===== src/rtl/axil_arb_2m.sv =====
// Two-master AXI4-Lite arbiter; round-robin write and read paths to one slave.
// Optional ARB_ADDR_CHECK_EN: decode-error addresses at or above ADDR_LIMIT.
//
// Ports:
//   clk, rst_n            clock, async active-low reset
//   m0_* / m1_*           AXI4-Lite slave ports facing the two masters
//   s_*                   AXI4-Lite master port facing the register file
//   wr_gnt / rd_gnt       one-hot current write / read grant, 00 = idle
module axil_arb_2m #(
    parameter int              ADDR_W     = 32,
    parameter int              DATA_W     = 32,
    parameter logic [ADDR_W-1:0] ADDR_LIMIT = 'h20
) (
    input  logic                clk,
    input  logic                rst_n,

    input  logic [ADDR_W-1:0]   m0_awaddr,
    input  logic                m0_awvalid,
    output logic                m0_awready,
    input  logic [DATA_W-1:0]   m0_wdata,
    input  logic [DATA_W/8-1:0] m0_wstrb,
    input  logic                m0_wvalid,
    output logic                m0_wready,
    output logic [1:0]          m0_bresp,
    output logic                m0_bvalid,
    input  logic                m0_bready,
    input  logic [ADDR_W-1:0]   m0_araddr,
    input  logic                m0_arvalid,
    output logic                m0_arready,
    output logic [DATA_W-1:0]   m0_rdata,
    output logic [1:0]          m0_rresp,
    output logic                m0_rvalid,
    input  logic                m0_rready,

    input  logic [ADDR_W-1:0]   m1_awaddr,
    input  logic                m1_awvalid,
    output logic                m1_awready,
    input  logic [DATA_W-1:0]   m1_wdata,
    input  logic [DATA_W/8-1:0] m1_wstrb,
    input  logic                m1_wvalid,
    output logic                m1_wready,
    output logic [1:0]          m1_bresp,
    output logic                m1_bvalid,
    input  logic                m1_bready,
    input  logic [ADDR_W-1:0]   m1_araddr,
    input  logic                m1_arvalid,
    output logic                m1_arready,
    output logic [DATA_W-1:0]   m1_rdata,
    output logic [1:0]          m1_rresp,
    output logic                m1_rvalid,
    input  logic                m1_rready,

    output logic [ADDR_W-1:0]   s_awaddr,
    output logic                s_awvalid,
    input  logic                s_awready,
    output logic [DATA_W-1:0]   s_wdata,
    output logic [DATA_W/8-1:0] s_wstrb,
    output logic                s_wvalid,
    input  logic                s_wready,
    input  logic [1:0]          s_bresp,
    input  logic                s_bvalid,
    output logic                s_bready,
    output logic [ADDR_W-1:0]   s_araddr,
    output logic                s_arvalid,
    input  logic                s_arready,
    input  logic [DATA_W-1:0]   s_rdata,
    input  logic [1:0]          s_rresp,
    input  logic                s_rvalid,
    output logic                s_rready,

    output logic [1:0]          wr_gnt,
    output logic [1:0]          rd_gnt
);

`ifdef ARB_ADDR_CHECK_EN
    localparam bit ADDR_CHECK = 1'b1;
`else
    localparam bit ADDR_CHECK = 1'b0;
`endif

    localparam logic [1:0] DECERR = 2'b11;

    // ------------------------------------------------------------------
    // Write path
    // ------------------------------------------------------------------
    typedef enum logic [1:0] {W_IDLE, W_FWD, W_RESP} w_state_t;

    w_state_t            w_state;
    logic                wr_ptr;
    logic                aw_done;
    logic                w_done;
    logic                wr_bad;
    logic [1:0]          wr_req;
    logic [1:0]          wr_pick;
    logic [ADDR_W-1:0]   wr_pick_addr;
    logic                wr_sel;
    logic                w_fwd;
    logic                w_resp;
    logic                aw_pend;
    logic                w_pend;
    logic                aw_acc;
    logic                w_acc;
    logic                aw_hs;
    logic                w_hs;
    logic                b_valid;
    logic [1:0]          b_resp;
    logic                sel_bready;
    logic                b_hs;

    assign wr_req = {m1_awvalid, m0_awvalid};

    always_comb begin
        wr_pick = 2'b00;
        unique case (wr_req)
            2'b01:   wr_pick = 2'b01;
            2'b10:   wr_pick = 2'b10;
            2'b11:   wr_pick = wr_ptr ? 2'b10 : 2'b01;
            default: wr_pick = 2'b00;
        endcase
    end

    assign wr_pick_addr = wr_pick[1] ? m1_awaddr : m0_awaddr;

    assign wr_sel = wr_gnt[1];
    assign w_fwd  = (w_state == W_FWD);
    assign w_resp = (w_state == W_RESP);

    assign aw_pend = w_fwd & ~aw_done & (wr_sel ? m1_awvalid : m0_awvalid);
    assign w_pend  = w_fwd & ~w_done & (wr_sel ? m1_wvalid : m0_wvalid);

    // A decode-error transaction is absorbed here instead of the slave.
    assign aw_acc = wr_bad | s_awready;
    assign w_acc  = wr_bad | s_wready;
    assign aw_hs  = aw_pend & aw_acc;
    assign w_hs   = w_pend & w_acc;

    assign s_awvalid = aw_pend & ~wr_bad;
    assign s_wvalid  = w_pend & ~wr_bad;
    assign s_awaddr  = w_fwd ? (wr_sel ? m1_awaddr : m0_awaddr) : '0;
    assign s_wdata   = w_fwd ? (wr_sel ? m1_wdata : m0_wdata) : '0;
    assign s_wstrb   = w_fwd ? (wr_sel ? m1_wstrb : m0_wstrb) : '0;

    assign m0_awready = wr_gnt[0] & w_fwd & ~aw_done & aw_acc;
    assign m1_awready = wr_gnt[1] & w_fwd & ~aw_done & aw_acc;
    assign m0_wready  = wr_gnt[0] & w_fwd & ~w_done & w_acc;
    assign m1_wready  = wr_gnt[1] & w_fwd & ~w_done & w_acc;

    assign sel_bready = wr_sel ? m1_bready : m0_bready;
    assign b_valid    = w_resp & (wr_bad | s_bvalid);
    assign b_resp     = wr_bad ? DECERR : s_bresp;
    assign b_hs       = b_valid & sel_bready;
    assign s_bready   = w_resp & ~wr_bad & sel_bready;

    assign m0_bvalid = wr_gnt[0] & b_valid;
    assign m1_bvalid = wr_gnt[1] & b_valid;
    assign m0_bresp  = wr_gnt[0] ? b_resp : 2'b00;
    assign m1_bresp  = wr_gnt[1] ? b_resp : 2'b00;

    always_ff @(posedge clk or negedge rst_n) begin
        if (!rst_n) begin
            w_state <= W_IDLE;
            wr_gnt  <= 2'b00;
            wr_ptr  <= 1'b0;
            aw_done <= 1'b0;
            w_done  <= 1'b0;
            wr_bad  <= 1'b0;
        end else begin
            unique case (w_state)
                W_IDLE: begin
                    if (|wr_req) begin
                        wr_gnt  <= wr_pick;
                        wr_bad  <= ADDR_CHECK &&
                                   (wr_pick_addr >= ADDR_LIMIT);
                        aw_done <= 1'b0;
                        w_done  <= 1'b0;
                        w_state <= W_FWD;
                    end
                end
                W_FWD: begin
                    aw_done <= aw_done | aw_hs;
                    w_done  <= w_done | w_hs;
                    if ((aw_done | aw_hs) && (w_done | w_hs))
                        w_state <= W_RESP;
                end
                W_RESP: begin
                    if (b_hs) begin
                        w_state <= W_IDLE;
                        wr_gnt  <= 2'b00;
                        wr_ptr  <= ~wr_sel;
                        wr_bad  <= 1'b0;
                    end
                end
                default: w_state <= W_IDLE;
            endcase
        end
    end

    // ------------------------------------------------------------------
    // Read path
    // ------------------------------------------------------------------
    typedef enum logic [1:0] {R_IDLE, R_FWD, R_DATA} r_state_t;

    r_state_t            r_state;
    logic                rd_ptr;
    logic                rd_bad;
    logic [1:0]          rd_req;
    logic [1:0]          rd_pick;
    logic [ADDR_W-1:0]   rd_pick_addr;
    logic                rd_sel;
    logic                r_fwd;
    logic                r_dat;
    logic                ar_pend;
    logic                ar_acc;
    logic                ar_hs;
    logic                r_valid;
    logic [DATA_W-1:0]   r_data;
    logic [1:0]          r_resp;
    logic                sel_rready;
    logic                r_hs;

    assign rd_req = {m1_arvalid, m0_arvalid};

    always_comb begin
        rd_pick = 2'b00;
        unique case (rd_req)
            2'b01:   rd_pick = 2'b01;
            2'b10:   rd_pick = 2'b10;
            2'b11:   rd_pick = rd_ptr ? 2'b10 : 2'b01;
            default: rd_pick = 2'b00;
        endcase
    end

    assign rd_pick_addr = rd_pick[1] ? m1_araddr : m0_araddr;

    assign rd_sel = rd_gnt[1];
    assign r_fwd  = (r_state == R_FWD);
    assign r_dat  = (r_state == R_DATA);

    assign ar_pend = r_fwd & (rd_sel ? m1_arvalid : m0_arvalid);
    assign ar_acc  = rd_bad | s_arready;
    assign ar_hs   = ar_pend & ar_acc;

    assign s_arvalid = ar_pend & ~rd_bad;
    assign s_araddr  = r_fwd ? (rd_sel ? m1_araddr : m0_araddr) : '0;

    assign m0_arready = rd_gnt[0] & r_fwd & ar_acc;
    assign m1_arready = rd_gnt[1] & r_fwd & ar_acc;

    assign sel_rready = rd_sel ? m1_rready : m0_rready;
    assign r_valid    = r_dat & (rd_bad | s_rvalid);
    assign r_data     = rd_bad ? '0 : s_rdata;
    assign r_resp     = rd_bad ? DECERR : s_rresp;
    assign r_hs       = r_valid & sel_rready;
    assign s_rready   = r_dat & ~rd_bad & sel_rready;

    assign m0_rvalid = rd_gnt[0] & r_valid;
    assign m1_rvalid = rd_gnt[1] & r_valid;
    assign m0_rdata  = rd_gnt[0] ? r_data : '0;
    assign m1_rdata  = rd_gnt[1] ? r_data : '0;
    assign m0_rresp  = rd_gnt[0] ? r_resp : 2'b00;
    assign m1_rresp  = rd_gnt[1] ? r_resp : 2'b00;

    always_ff @(posedge clk or negedge rst_n) begin
        if (!rst_n) begin
            r_state <= R_IDLE;
            rd_gnt  <= 2'b00;
            rd_ptr  <= 1'b0;
            rd_bad  <= 1'b0;
        end else begin
            unique case (r_state)
                R_IDLE: begin
                    if (|rd_req) begin
                        rd_gnt  <= rd_pick;
                        rd_bad  <= ADDR_CHECK &&
                                   (rd_pick_addr >= ADDR_LIMIT);
                        r_state <= R_FWD;
                    end
                end
                R_FWD: begin
                    if (ar_hs)
                        r_state <= R_DATA;
                end
                R_DATA: begin
                    if (r_hs) begin
                        r_state <= R_IDLE;
                        rd_gnt  <= 2'b00;
                        rd_ptr  <= ~rd_sel;
                        rd_bad  <= 1'b0;
                    end
                end
                default: r_state <= R_IDLE;
            endcase
        end
    end

endmodule


===== config.mk =====
export PLATFORM = asap7
export DESIGN_NAME = axil_arb_2m
export DESIGN_NICKNAME = d
export VERILOG_FILES = /design/src/rtl/axil_arb_2m.sv
export SDC_FILE = /design/constraint.sdc
export NUM_CORES = 1
export LEC_CHECK = 0
export BUFFER_PORTS_ARGS = -buffer_cell BUFx2_ASAP7_75t_R
export CAP_MARGIN = 20
export CORE_MARGIN = 1.2
export CORE_UTILIZATION = 30
export CORNER = BC
export DETAILED_ROUTE_END_ITERATION = 6
export PLACE_DENSITY = 0.81
export SETUP_SLACK_MARGIN = 50.0
export SKIP_LAST_GASP = 1
export SYNTH_ARGS = -nofsm -noshare
export SYNTH_HDL_FRONTEND = slang
export SYNTH_SLANG_ARGS = --single-unit

===== constraint.sdc =====
# times in ps, capacitances in fF
create_clock -name clk -period 240 [get_ports clk]
set_input_delay 12 -clock clk [delete_from_list [all_inputs] [get_ports clk]]
set_output_delay 12 -clock clk [all_outputs]
set_load 2 [all_outputs]

==> metrics.txt, run 1 <==
status=complete, no violations; Min-Delay Path Class=input pin to async pin; Pleak=69.20 nW; Starting Density=30.60%; row cnt=46; WP buf/inv=3; Via density=6.179; global-route usage over all layers=12.39%; Reg clk slew, reported paths=14 ps; critical path's most frequent cell=AND2x2; via count=6574; TNS Setup=0 ps; total gr overflow=0; Ys Warns=1; IO Pins=444; top_reg_cell synth=DFFASRHQNx1; vias in the first global route=6259; CP Class=flip-flop to output port; slowest CP cell=DFFASRHQNx1; Worst Path Required=228 ps; Slew HR=85.11%; Top delay family on crit path=buffers and inverters; final non-filler cell total=1064; CP Depth=6; VDD IR max=6565 µV; Clock Sinks=12; Hold Fails Final Rpt=0; clk_skew=1.980 ps; sequential fraction of the synthesis area=9.553%; ant diodes=0; post-route minimum period=202.2 ps; drt drc=0; post-synthesis cell count=504; drt initial violations=105; register area=4.549 µm²; Reg2Reg Depth=7; asr flop ratio synth=100.0%; area fraction of the dominant cell type after synthesis=51.99%; largest area contributor in the netlist=AND2x2; CTS tree=done; Worst Tran Pin Value=47.66 ps; fraction of layout instances using a drive strength above 1=82.20%; CP Capture Type=output port; Layout Area Growth over Synthesis=91.86%; nets@finish=1226; CP Max Fanout=16; count leader, synth=AND2x2; synth top area cells=AND2x2 52%, AO21x1 20%, DFFASRHQNx1 9.6%; chip height=15.00 µm; PortBufs=443; Post-Syn Area=47.62 µm²; antenna-violating nets left=0; commonest cells in the synthesized netlist=283 x AND2x2, 111 x AO21x1, 31 x BUFx2; overall routed net length=2500 µm; worst skew pair latency=37 ps; DIE AREA=224.9 µm²; cells along the critical path=BUFx6f > BUFx12f > AND2x2 > AO21x1 > AND2x2 > BUFx2; fin crit share=84.27%; clock root buffer master=BUFx4; routed length per instance=2.350 µm; Crit path largest cell delay=46 ps; Max Cap Viol=0; total CTS buffers=3; area of the multi-input gates=42.12 µm²; fillcell total=798; synthesized area per cell=0.09448 µm²; Distinct cells, synth=24; first-pass GRT wire length=3491 µm; RSZ-0062 raised after global routing=true; H-tree depth=1; Pwr per Cell Area=36780 nW/µm²; #FFs+latches synth=12; placed instance count=1017; endpoints failing setup=0; GPL Wtd Cong=0.6073; clock tree buffer depth=2; Fmax=4945 MHz; largest net degree at the start of global routing=38; CP startpoint kind=flip-flop; Worst Path Arrival=190 ps; drt first pass iters=4; DP HPWL=1955 µm; Pins Over Slew Limit=0; Core Footprint=155.6 µm²; die width=15.00 µm
-- layer usage --
layer,global-route usage (%),vias to the layer above,routed length (µm)
M1,-,2541,-
M2,21.53,3112,724
M3,23.67,725,1079
M4,10.53,196,502
M5,5.337,0,193
M6,0,0,0
M7,0,-,0
-- final cells by class --
type                            count  area share (%)
Clock buffer                        4          0.5267
Inverter                           10          0.6862
Multi-Input combinational cell    439           46.11
Sequential cell                    12           4.979
Tap cell                           92           2.936
Tie cell                           12          0.5745
Timing Repair Buffer              494           44.10
Timing Repair inverter              1         0.09575
-- stage by stage --
stage	instance area (µm²)	worst slack (ps)	utilization, %	hold WS [ps]	total power, mW
6_report	91.36	37.76	58.71	1.681	3.360
5_1_grt	91.36	34.01	58.71	3.423	3.478
4_1_cts	88.38	40.49	56.80	1.829	3.177
3_5_place_dp	80.82	46.11	51.94	16.53	2.739
3_3_place_gp	80.82	48.97	51.94	16.47	2.729
2_1_floorplan	48.10	79.83	-	-4.904	2.028
-- cells by family after synthesis --
logic type	count (synthesis)	synth area share (%)
buffers and inverters	53	8.083
AO/OA/AOI/OAI	126	24.16
AND/OR/NAND/NOR	312	58.11
flip-flops	12	9.553
other	1	0.09186
-- final timing paths --
check                                           start                endpoint  slack (ps)
worst max-delay path            wr_gnt[1]$_DFFE_PN0P_             s_wdata[11]          38
worst min-delay path                            rst_n     aw_done$_DFFE_PN0P_           2
worst max register to register  wr_gnt[1]$_DFFE_PN0P_  w_state[0]$_DFFE_PN0P_          54
worst min register to register     w_done$_DFFE_PN0P_      w_done$_DFFE_PN0P_          44
max in group asynchronous                       rst_n  r_state[1]$_DFFE_PN0P_         228
min in group clk                             s_rvalid      rd_ptr$_DFFE_PN0P_           4
-- flip-flops by register name, summed over array words and instances, names as in the netlist --
| signal | cells |
|---|---|
| r_state | 2 |
| rd_gnt | 2 |
| w_state | 2 |
| wr_gnt | 2 |
| aw_done | 1 |
| rd_ptr | 1 |
| w_done | 1 |
| wr_ptr | 1 |
-- tightest hold or removal path: stages --
cell,delay (ps)
BUFx2,11
BUFx2,12
BUFx2,25
-- report_power, final --
part / switching (mW) / internal, mW
sequential: 0.0374 / 0.125
clock: 0.0275 / 0.0484
combinational: 1.34 / 1.78
-- cell usage in the layout (no fill, tap or decap), types with 6 or more instances in the layout --
cell type / netlist / layout
AND4x1: 6 / 6
TIEHIx1: 1 / 12
BUFx12f: 0 / 11
AND2x2: 283 / 238
AO21x1: 111 / 111
AND3x1: 10 / 9
DFFASRHQNx1: 12 / 12
AND2x4: 0 / 44
NAND2x1: 7 / 7
BUFx2: 31 / 422
BUFx3: 11 / 38
BUFx6f: 1 / 19
-- timing repair --
action	4_1_cts	5_1_grt
setup endpoints to repair	158	124
hold buffers	11	0
setup buffers	13	3
endpoints found under the hold margin	21	0
pin swaps	24	14
cloned	9	7
resized for setup	101	57
Note: power is estimated with default switching activity, not from simulation.
==> run 2, diff against run 1 <==
--- a/config.mk
+++ b/config.mk
@@ -11,7 +11,7 @@
 export CORE_UTILIZATION = 30
 export CORNER = BC
 export DETAILED_ROUTE_END_ITERATION = 6
-export PLACE_DENSITY = 0.81
+export PLACE_DENSITY = 0.83
 export SETUP_SLACK_MARGIN = 50.0
 export SKIP_LAST_GASP = 1
 export SYNTH_ARGS = -nofsm -noshare
==> constraint.sdc (replaced) <==
# times in ps, capacitances in fF
create_clock -name clk -period 170 [get_ports clk]
set_input_delay 8.5 -clock clk [delete_from_list [all_inputs] [get_ports clk]]
set_output_delay 8.5 -clock clk [all_outputs]
set_load 2 [all_outputs]
==> run 2 against run 1 <==
Effect of this change:
- the run now ends with negative setup slack unresolved
- power is 95% higher
- critical path depth stayed put
- utilization is 15 points higher
- sequential power is 42% higher
- non-clock buffer count is 62 higher
- via count is 12% higher
- clock power is 40% higher
- critical path type unchanged
- largest cell class is now buffers
- largest power group unchanged
==> metrics.txt, run 2 (synthesis results as in run 1) <==
status=complete, but fails checks; failing checks=negative setup slack; Clock Sinks=12 (unchanged); Via density=6.556 (+6.1%); GPL Wtd Cong=0.6085 (+0.20%); Worst Path Required=162 ps (-67 ps); most common cell after layout, fill and taps aside=BUFx2; Worst Tran Pin Value=44.43 ps (-3.233 ps); Sw Pwr=2.459 mW (+75%); final non-filler cell total=1125 (+5.7%); post-route minimum period=208.2 ps; via count=7375 (+12%); TNS Setup=-4334 ps (-4334 ps); Clock power frac=1.6% (-0.7 points); worst skew pair latency=37 ps (about the same); clock tree buffer depth=2 (unchanged); Worst Path Arrival=200 ps (+9 ps); Fmax=4803 MHz; Reg2Reg Depth=8 (+1); CP Max Fanout=5 (-11); cells along the critical path=BUFx3 > BUFx4f > AND2x2 > AO21x1 > AND2x2 > BUFx2; Crit. Startpoint=wr_gnt[1]$_DFFE_PN0P_; Reg clk slew, reported paths=13 ps (about the same); largest net degree at the start of global routing=36 (-5.3%); Min-Delay Path Class=input pin to flip-flop; Core Footprint=155.6 µm² (unchanged); Hold Fails Final Rpt=0 (unchanged); switching part of the total power=37.47% (-4.4 points); PortBufs=443 (unchanged); fraction of layout instances using a drive strength above 1=83.54% (+1.3 points); CP Capture Type=output port; first-pass GRT wire length=3940 µm (+13%); drt drc=0 (unchanged); worst r2r dst=w_state[0]$_DFFE_PN0P_; Slew HR=86.12% (+1.0 points); placed instance count=1036 (+1.9%); reg2reg start=wr_gnt[1]$_DFFE_PN0P_; clock root buffer master=BUFx4; chip height=15.00 µm (unchanged); die width=15.00 µm (unchanged); most frequent cells in the layout=303 x BUFx2, 160 x AND2x4, 149 x BUFx6f, 123 x AND2x2, 110 x AO21x1; Final Cell Area=115.5 µm² (+26%); worst setup margin=-38.19 ps (-75.95 ps); Pins Over Slew Limit=0 (unchanged); Final Core Density=74.20% (+15 points); RSZ-0062 raised after global routing=true; drt initial violations=122 (+16%); CTS tree=done; worst slack at placement=-1.787 ps (-47.90 ps); vias in the first global route=7012 (+12%); Comb pwr share=94.9% (+2.0 points); endpoints failing setup=156 (+156); Pwr per Cell Area=56830 nW/µm² (+55%); slowest CP cell=DFFASRHQNx1; drt first pass iters=5 (+1); global-route usage over all layers=13.88% (+1.5 points); VDD IR max=15280 µV (+130%); Internal Pwr Total=4.103 mW (+110%); worst setup path end=s_awaddr[7]; R2R Setup Slk=-23 ps (-77 ps); antenna-violating nets left=0 (unchanged); CP Class=flip-flop to output port; placed instance area=86.09 µm² (+6.5%); CP startpoint kind=flip-flop; total gr overflow=0 (unchanged); H-tree depth=1 (unchanged); critical path's most frequent cell=AND2x2; total CTS buffers=3 (unchanged); row cnt=46 (unchanged); DIE AREA=224.9 µm² (unchanged); IO Pins=444 (unchanged); Layout Area Growth over Synthesis=142.5%; Reg power frac=3.5% (-1.3 points); clk_skew=0.7268 ps (-1.253 ps); Starting Density=30.60% (unchanged); Max Cap Viol=0 (unchanged); Crit path largest cell delay=54 ps (+8 ps); fin crit share=122.5%; DP HPWL=1897 µm (-3.0%); routed length per instance=2.616 µm (+11%); nets@finish=1287 (+5.0%); Pleak=99.05 nW (+43%); ant diodes=0 (unchanged); overall routed net length=2943 µm (+18%)
==> run 2: layer usage <==
layer  up-vias  global-route usage [%]  wire length [µm]
M1        2662                       -                 -
M3         759                   26.54              1290
M4         324                   7.382               414
M2        3630                   25.43               890
M7           -                       0                 0
M6           0                       0                 0
M5           0                   9.003               347
==> run 2: how the worst min path moves through the flow <==
stage,startpoint,to,slack [ps],cells after the start
finish,m0_awvalid,wr_gnt[0]$_DFFE_PN0P_,2,3
CTS,m1_arvalid,rd_gnt[1]$_DFFE_PN0P_,0.3,3
global route,m0_awvalid,wr_gnt[0]$_DFFE_PN0P_,2,3
detailed placement,rst_n,wr_gnt[1]$_DFFE_PN0P_,12,1
global placement,rst_n,wr_gnt[1]$_DFFE_PN0P_,12,1
floorplan,rst_n,aw_done$_DFFE_PN0P_,-8,0
==> run 2: worst max-delay path: cells and delay by family (launching register included) <==
family	cells	cell delay, ps
DFF	1	54
buffers and inverters	3	58
and+or+nand+nor	2	31
AOI/OAI and AO/OA	1	17
==> run 2: cell type report <==
cell class	count	area (µm²)
clock buffer	4	0.4811
fill	578	40.14
sequential	12	4.549
timing repair inverter	1	0.1458
inverter	10	0.6561
tap	92	2.683
tie	12	0.5249
timing repair buffer	556	57.72
multi-input combinational	438	48.70
==> run 2: what timing repair did <==
item | 4_1_cts | 5_1_grt
pin swaps | 45 | 24
setup endpoints to repair | 203 | 203
hold endpoints to repair | 18 | 0
resized for setup | 472 | 127
setup buffers | 28 | 16
hold buffers | 9 | 0
gates cloned | 27 | 5
==> run 2: per-stage QoR <==
stage	hold slack (ps)	power, mW
floorplan	-8.404	3.284
global placement	12.46	4.264
detailed placement	12.49	4.281
CTS	0.2712	5.969
global route	2.007	6.735
finish	2.452	6.562
==> run 2: power by group through the flow <==
stage / Combinational (mW) / Clock, mW / Sequential, mW
floorplan: 3.06 / 0 / 0.226
global placement: 4.04 / 0 / 0.227
detailed placement: 4.05 / 0 / 0.228
CTS: 5.63 / 0.106 / 0.228
global route: 6.39 / 0.110 / 0.233
finish: 6.23 / 0.106 / 0.230
==> run 3, diff against run 2 <==
--- a/config.mk
+++ b/config.mk
@@ -5,13 +5,14 @@
 export SDC_FILE = /design/constraint.sdc
 export NUM_CORES = 1
 export LEC_CHECK = 0
+export ABC_AREA = 1
 export BUFFER_PORTS_ARGS = -buffer_cell BUFx2_ASAP7_75t_R
 export CAP_MARGIN = 20
-export CORE_MARGIN = 1.2
-export CORE_UTILIZATION = 30
+export CORE_AREA = 1.2 1.2 14 14.2
 export CORNER = BC
 export DETAILED_ROUTE_END_ITERATION = 6
-export PLACE_DENSITY = 0.83
+export DIE_AREA = 0 0 15.2 15.4
+export PLACE_DENSITY = 0.8
 export SETUP_SLACK_MARGIN = 50.0
 export SKIP_LAST_GASP = 1
 export SYNTH_ARGS = -nofsm -noshare
==> run 3 against run 2 <==
Effect of this change:
- the flow still finishes with violations (negative setup slack)
- synthesized area shrank 5.2%
- clock-buffer cell count is the same
- die area grew 4.1%
- power shrank 6.2%
- critical path type unchanged
==> metrics.txt, run 3 <==
VDD IR max=16640 µV (+8.9%); total CTS buffers=3 (unchanged); Pwr per Cell Area=57970 nW/µm² (+2.0%); Starting Density=27.90% (-2.7 points); #FFs+latches synth=12 (unchanged); Worst Path Arrival=191 ps (-8 ps); CTS tree=done; Core Footprint=161.7 µm² (+3.9%); Max Cap Viol=0 (unchanged); PortBufs=443 (unchanged); synthesized area per cell=0.09767 µm² (+3.4%); clk_skew=0.2276 ps (-0.4992 ps); commonest cells in the synthesized netlist=200 x OA21x2, 86 x NOR2x1, 58 x INVx1; CP Capture Type=output port; overall routed net length=2669 µm (-9.3%); count leader, synth=OA21x2; most frequent cells in the layout=284 x BUFx2, 200 x OA21x2, 137 x BUFx3, 95 x BUFx6f, 76 x NOR2x2; drt initial violations=79 (-35%); GPL Wtd Cong=0.5846 (-3.9%); M3 Routed Length=1252 µm (-2.9%); global-route usage over all layers=12.51% (-1.4 points); TNS Setup=-2864 ps (+1470 ps); Via density=6.320 (-3.6%); Sw Pwr=2.416 mW (-1.7%); IO Pins=444 (unchanged); fin crit share=117.6% (-4.9 points); Clock power frac=1.7% (about the same); Final Core Density=65.68% (-8.5 points); clock tree buffer depth=2 (unchanged); status=complete, but fails checks; CP Max Fanout=7 (+2); via count=6838 (-7.3%); Ys Warns=1 (unchanged); switching part of the total power=39.24% (+1.8 points); chip height=15.40 µm (+2.7%); fillcell total=681 (+18%); worst setup margin=-29.85 ps (+8.339 ps); ant diodes=0 (unchanged); post-route minimum period=199.8 ps (-8.339 ps); Distinct cells, synth=26 (+8.3%); most common cell after layout, fill and taps aside=BUFx2; Final Cell Area=106.2 µm² (-8.0%); fraction of layout instances using a drive strength above 1=87.04% (+3.5 points); largest area contributor in the netlist=OA21x2; Min-Delay Path Class=input pin to flip-flop; DP HPWL=1890 µm (-0.41%); area fraction of the dominant cell type after synthesis=45.23% (-6.8 points); synth top area cells=OA21x2 45%, NOR2x1 17%, DFFASRHQNx1 10%; endpoints failing setup=157 (+0.64%); CP Class=flip-flop to output port; drt first pass iters=4 (-1); routed length per instance=2.467 µm (-5.7%); sequential fraction of the synthesis area=10.08% (+0.53 points); vias in the first global route=6607 (-5.8%); Worst Path Required=162 ps (about the same); Internal Pwr Total=3.741 mW (-8.8%); WHS=2.320 ps (-0.1322 ps); Pleak=76.60 nW (-23%); RSZ-0062 raised after global routing=true; die width=15.20 µm (+1.3%); Reg power frac=3.4% (about the same); Comb pwr share=94.8% (about the same); Clock Sinks=12 (unchanged); placed instance count=991 (-4.3%); clock root buffer master=BUFx4; placed instance area=80.58 µm² (-6.4%); antenna-violating nets left=0 (unchanged); worst skew pair latency=36 ps (about the same); Worst Tran Pin Value=41.49 ps (-2.938 ps); asr flop ratio synth=100.0% (unchanged); row cnt=47 (+2.2%); final non-filler cell total=1082 (-3.8%); nets@finish=1242 (-3.5%); first-pass GRT wire length=3732 µm (-5.3%); Post-Syn Area=45.13 µm² (-5.2%); Slew HR=87.03% (+0.92 points); total gr overflow=0 (unchanged); Fmax=5004 MHz (+4.2%); top_reg_cell synth=DFFASRHQNx1; M2 WL=736 µm (-17%); routed length on M4=463 µm (+12%); largest net degree at the start of global routing=43 (+19%); DIE AREA=234.1 µm² (+4.1%); Pwr Total=6.157 mW (-6.2%); H-tree depth=1 (unchanged); post-synthesis cell count=462 (-8.3%); worst slack at placement=2.234 ps (+4.021 ps); failing checks=negative setup slack; Pins Over Slew Limit=0 (unchanged); Hold Fails Final Rpt=0 (unchanged); Reg clk slew, reported paths=13 ps (about the same); Layout Area Growth over Synthesis=135.4%; CP startpoint kind=flip-flop; drt drc=0 (unchanged)
run 3: timing repair:
item	CTS	global route
resized for setup	367	81
cloned	25	5
pin swaps	43	31
hold buffers	6	0
setup buffers	38	13
endpoints found under the hold margin	15	0
setup endpoints to repair	203	203
run 3: worst paths after layout:
kind	endpoint	slack [ps]	cells past startpoint	start
setup / recovery	s_bready	-30	7	wr_gnt[1]$_DFFE_PN0P_
hold / removal	w_state[0]$_DFFE_PN0P_	2	4	s_wready
setup reg to reg	w_state[1]$_DFFE_PN0P_	-23	11	wr_gnt[1]$_DFFE_PN0P_
hold reg to reg	rd_ptr$_DFFE_PN0P_	50	2	rd_ptr$_DFFE_PN0P_
max in group asynchronous	w_done$_DFFE_PN0P_	149	4	rst_n
min in group asynchronous	r_state[1]$_DFFE_PN0P_	10	4	rst_n
run 3: kinds of logic (layout without fill, tap and decap cells):
kind of cell	count (synthesis)	in the layout	share of synthesized area [%]
buffers and inverters	102	617	13.31
and+or+nand+nor	123	123	25.69
other	1	12	0.09693
DFF	12	12	10.08
AOI/OAI and AO/OA	224	224	50.82
run 3: layout make-up:
type                            count  area (µm²)  area share, %
Clock buffer                        4      0.4811         0.4530
Inverter                           60       2.858          2.690
Multi-Input combinational cell    347       39.42          37.12
Sequential cell                    12       4.549          4.283
Tap cell                           94       2.741          2.581
Tie cell                           12      0.5249         0.4942
Timing Repair Buffer              553       55.64          52.38
run 3: power groups by stage:
stage,sequential [mW],clock (mW),combinational [mW]
after global routing,0.215,0.109,6.01
final,0.212,0.106,5.84
after CTS,0.212,0.107,5.40
after detailed placement,0.230,0,3.94
after floorplan,0.225,0,2.96
after global placement,0.229,0,3.93
run 3: worst max-delay path: stages (launching register included):
cell and delay (ps):
DFFASRHQNx1 47, BUFx6f 20, BUFx3 15, BUFx6f 14, NAND2x2 10, OAI21x1 11
AND2x2 19, BUFx2 16
run 3: routing by layer:
metal | track usage, % | part of all wire, % | vias up
M1 | - | - | 2573
M2 | 21.56 | 28 | 3347
M3 | 25.71 | 47 | 699
M4 | 8.785 | 17 | 217
M5 | 5.120 | 8.1 | 2
M6 | 0 | 0.037 | 0
M7 | 0 | 0 | -
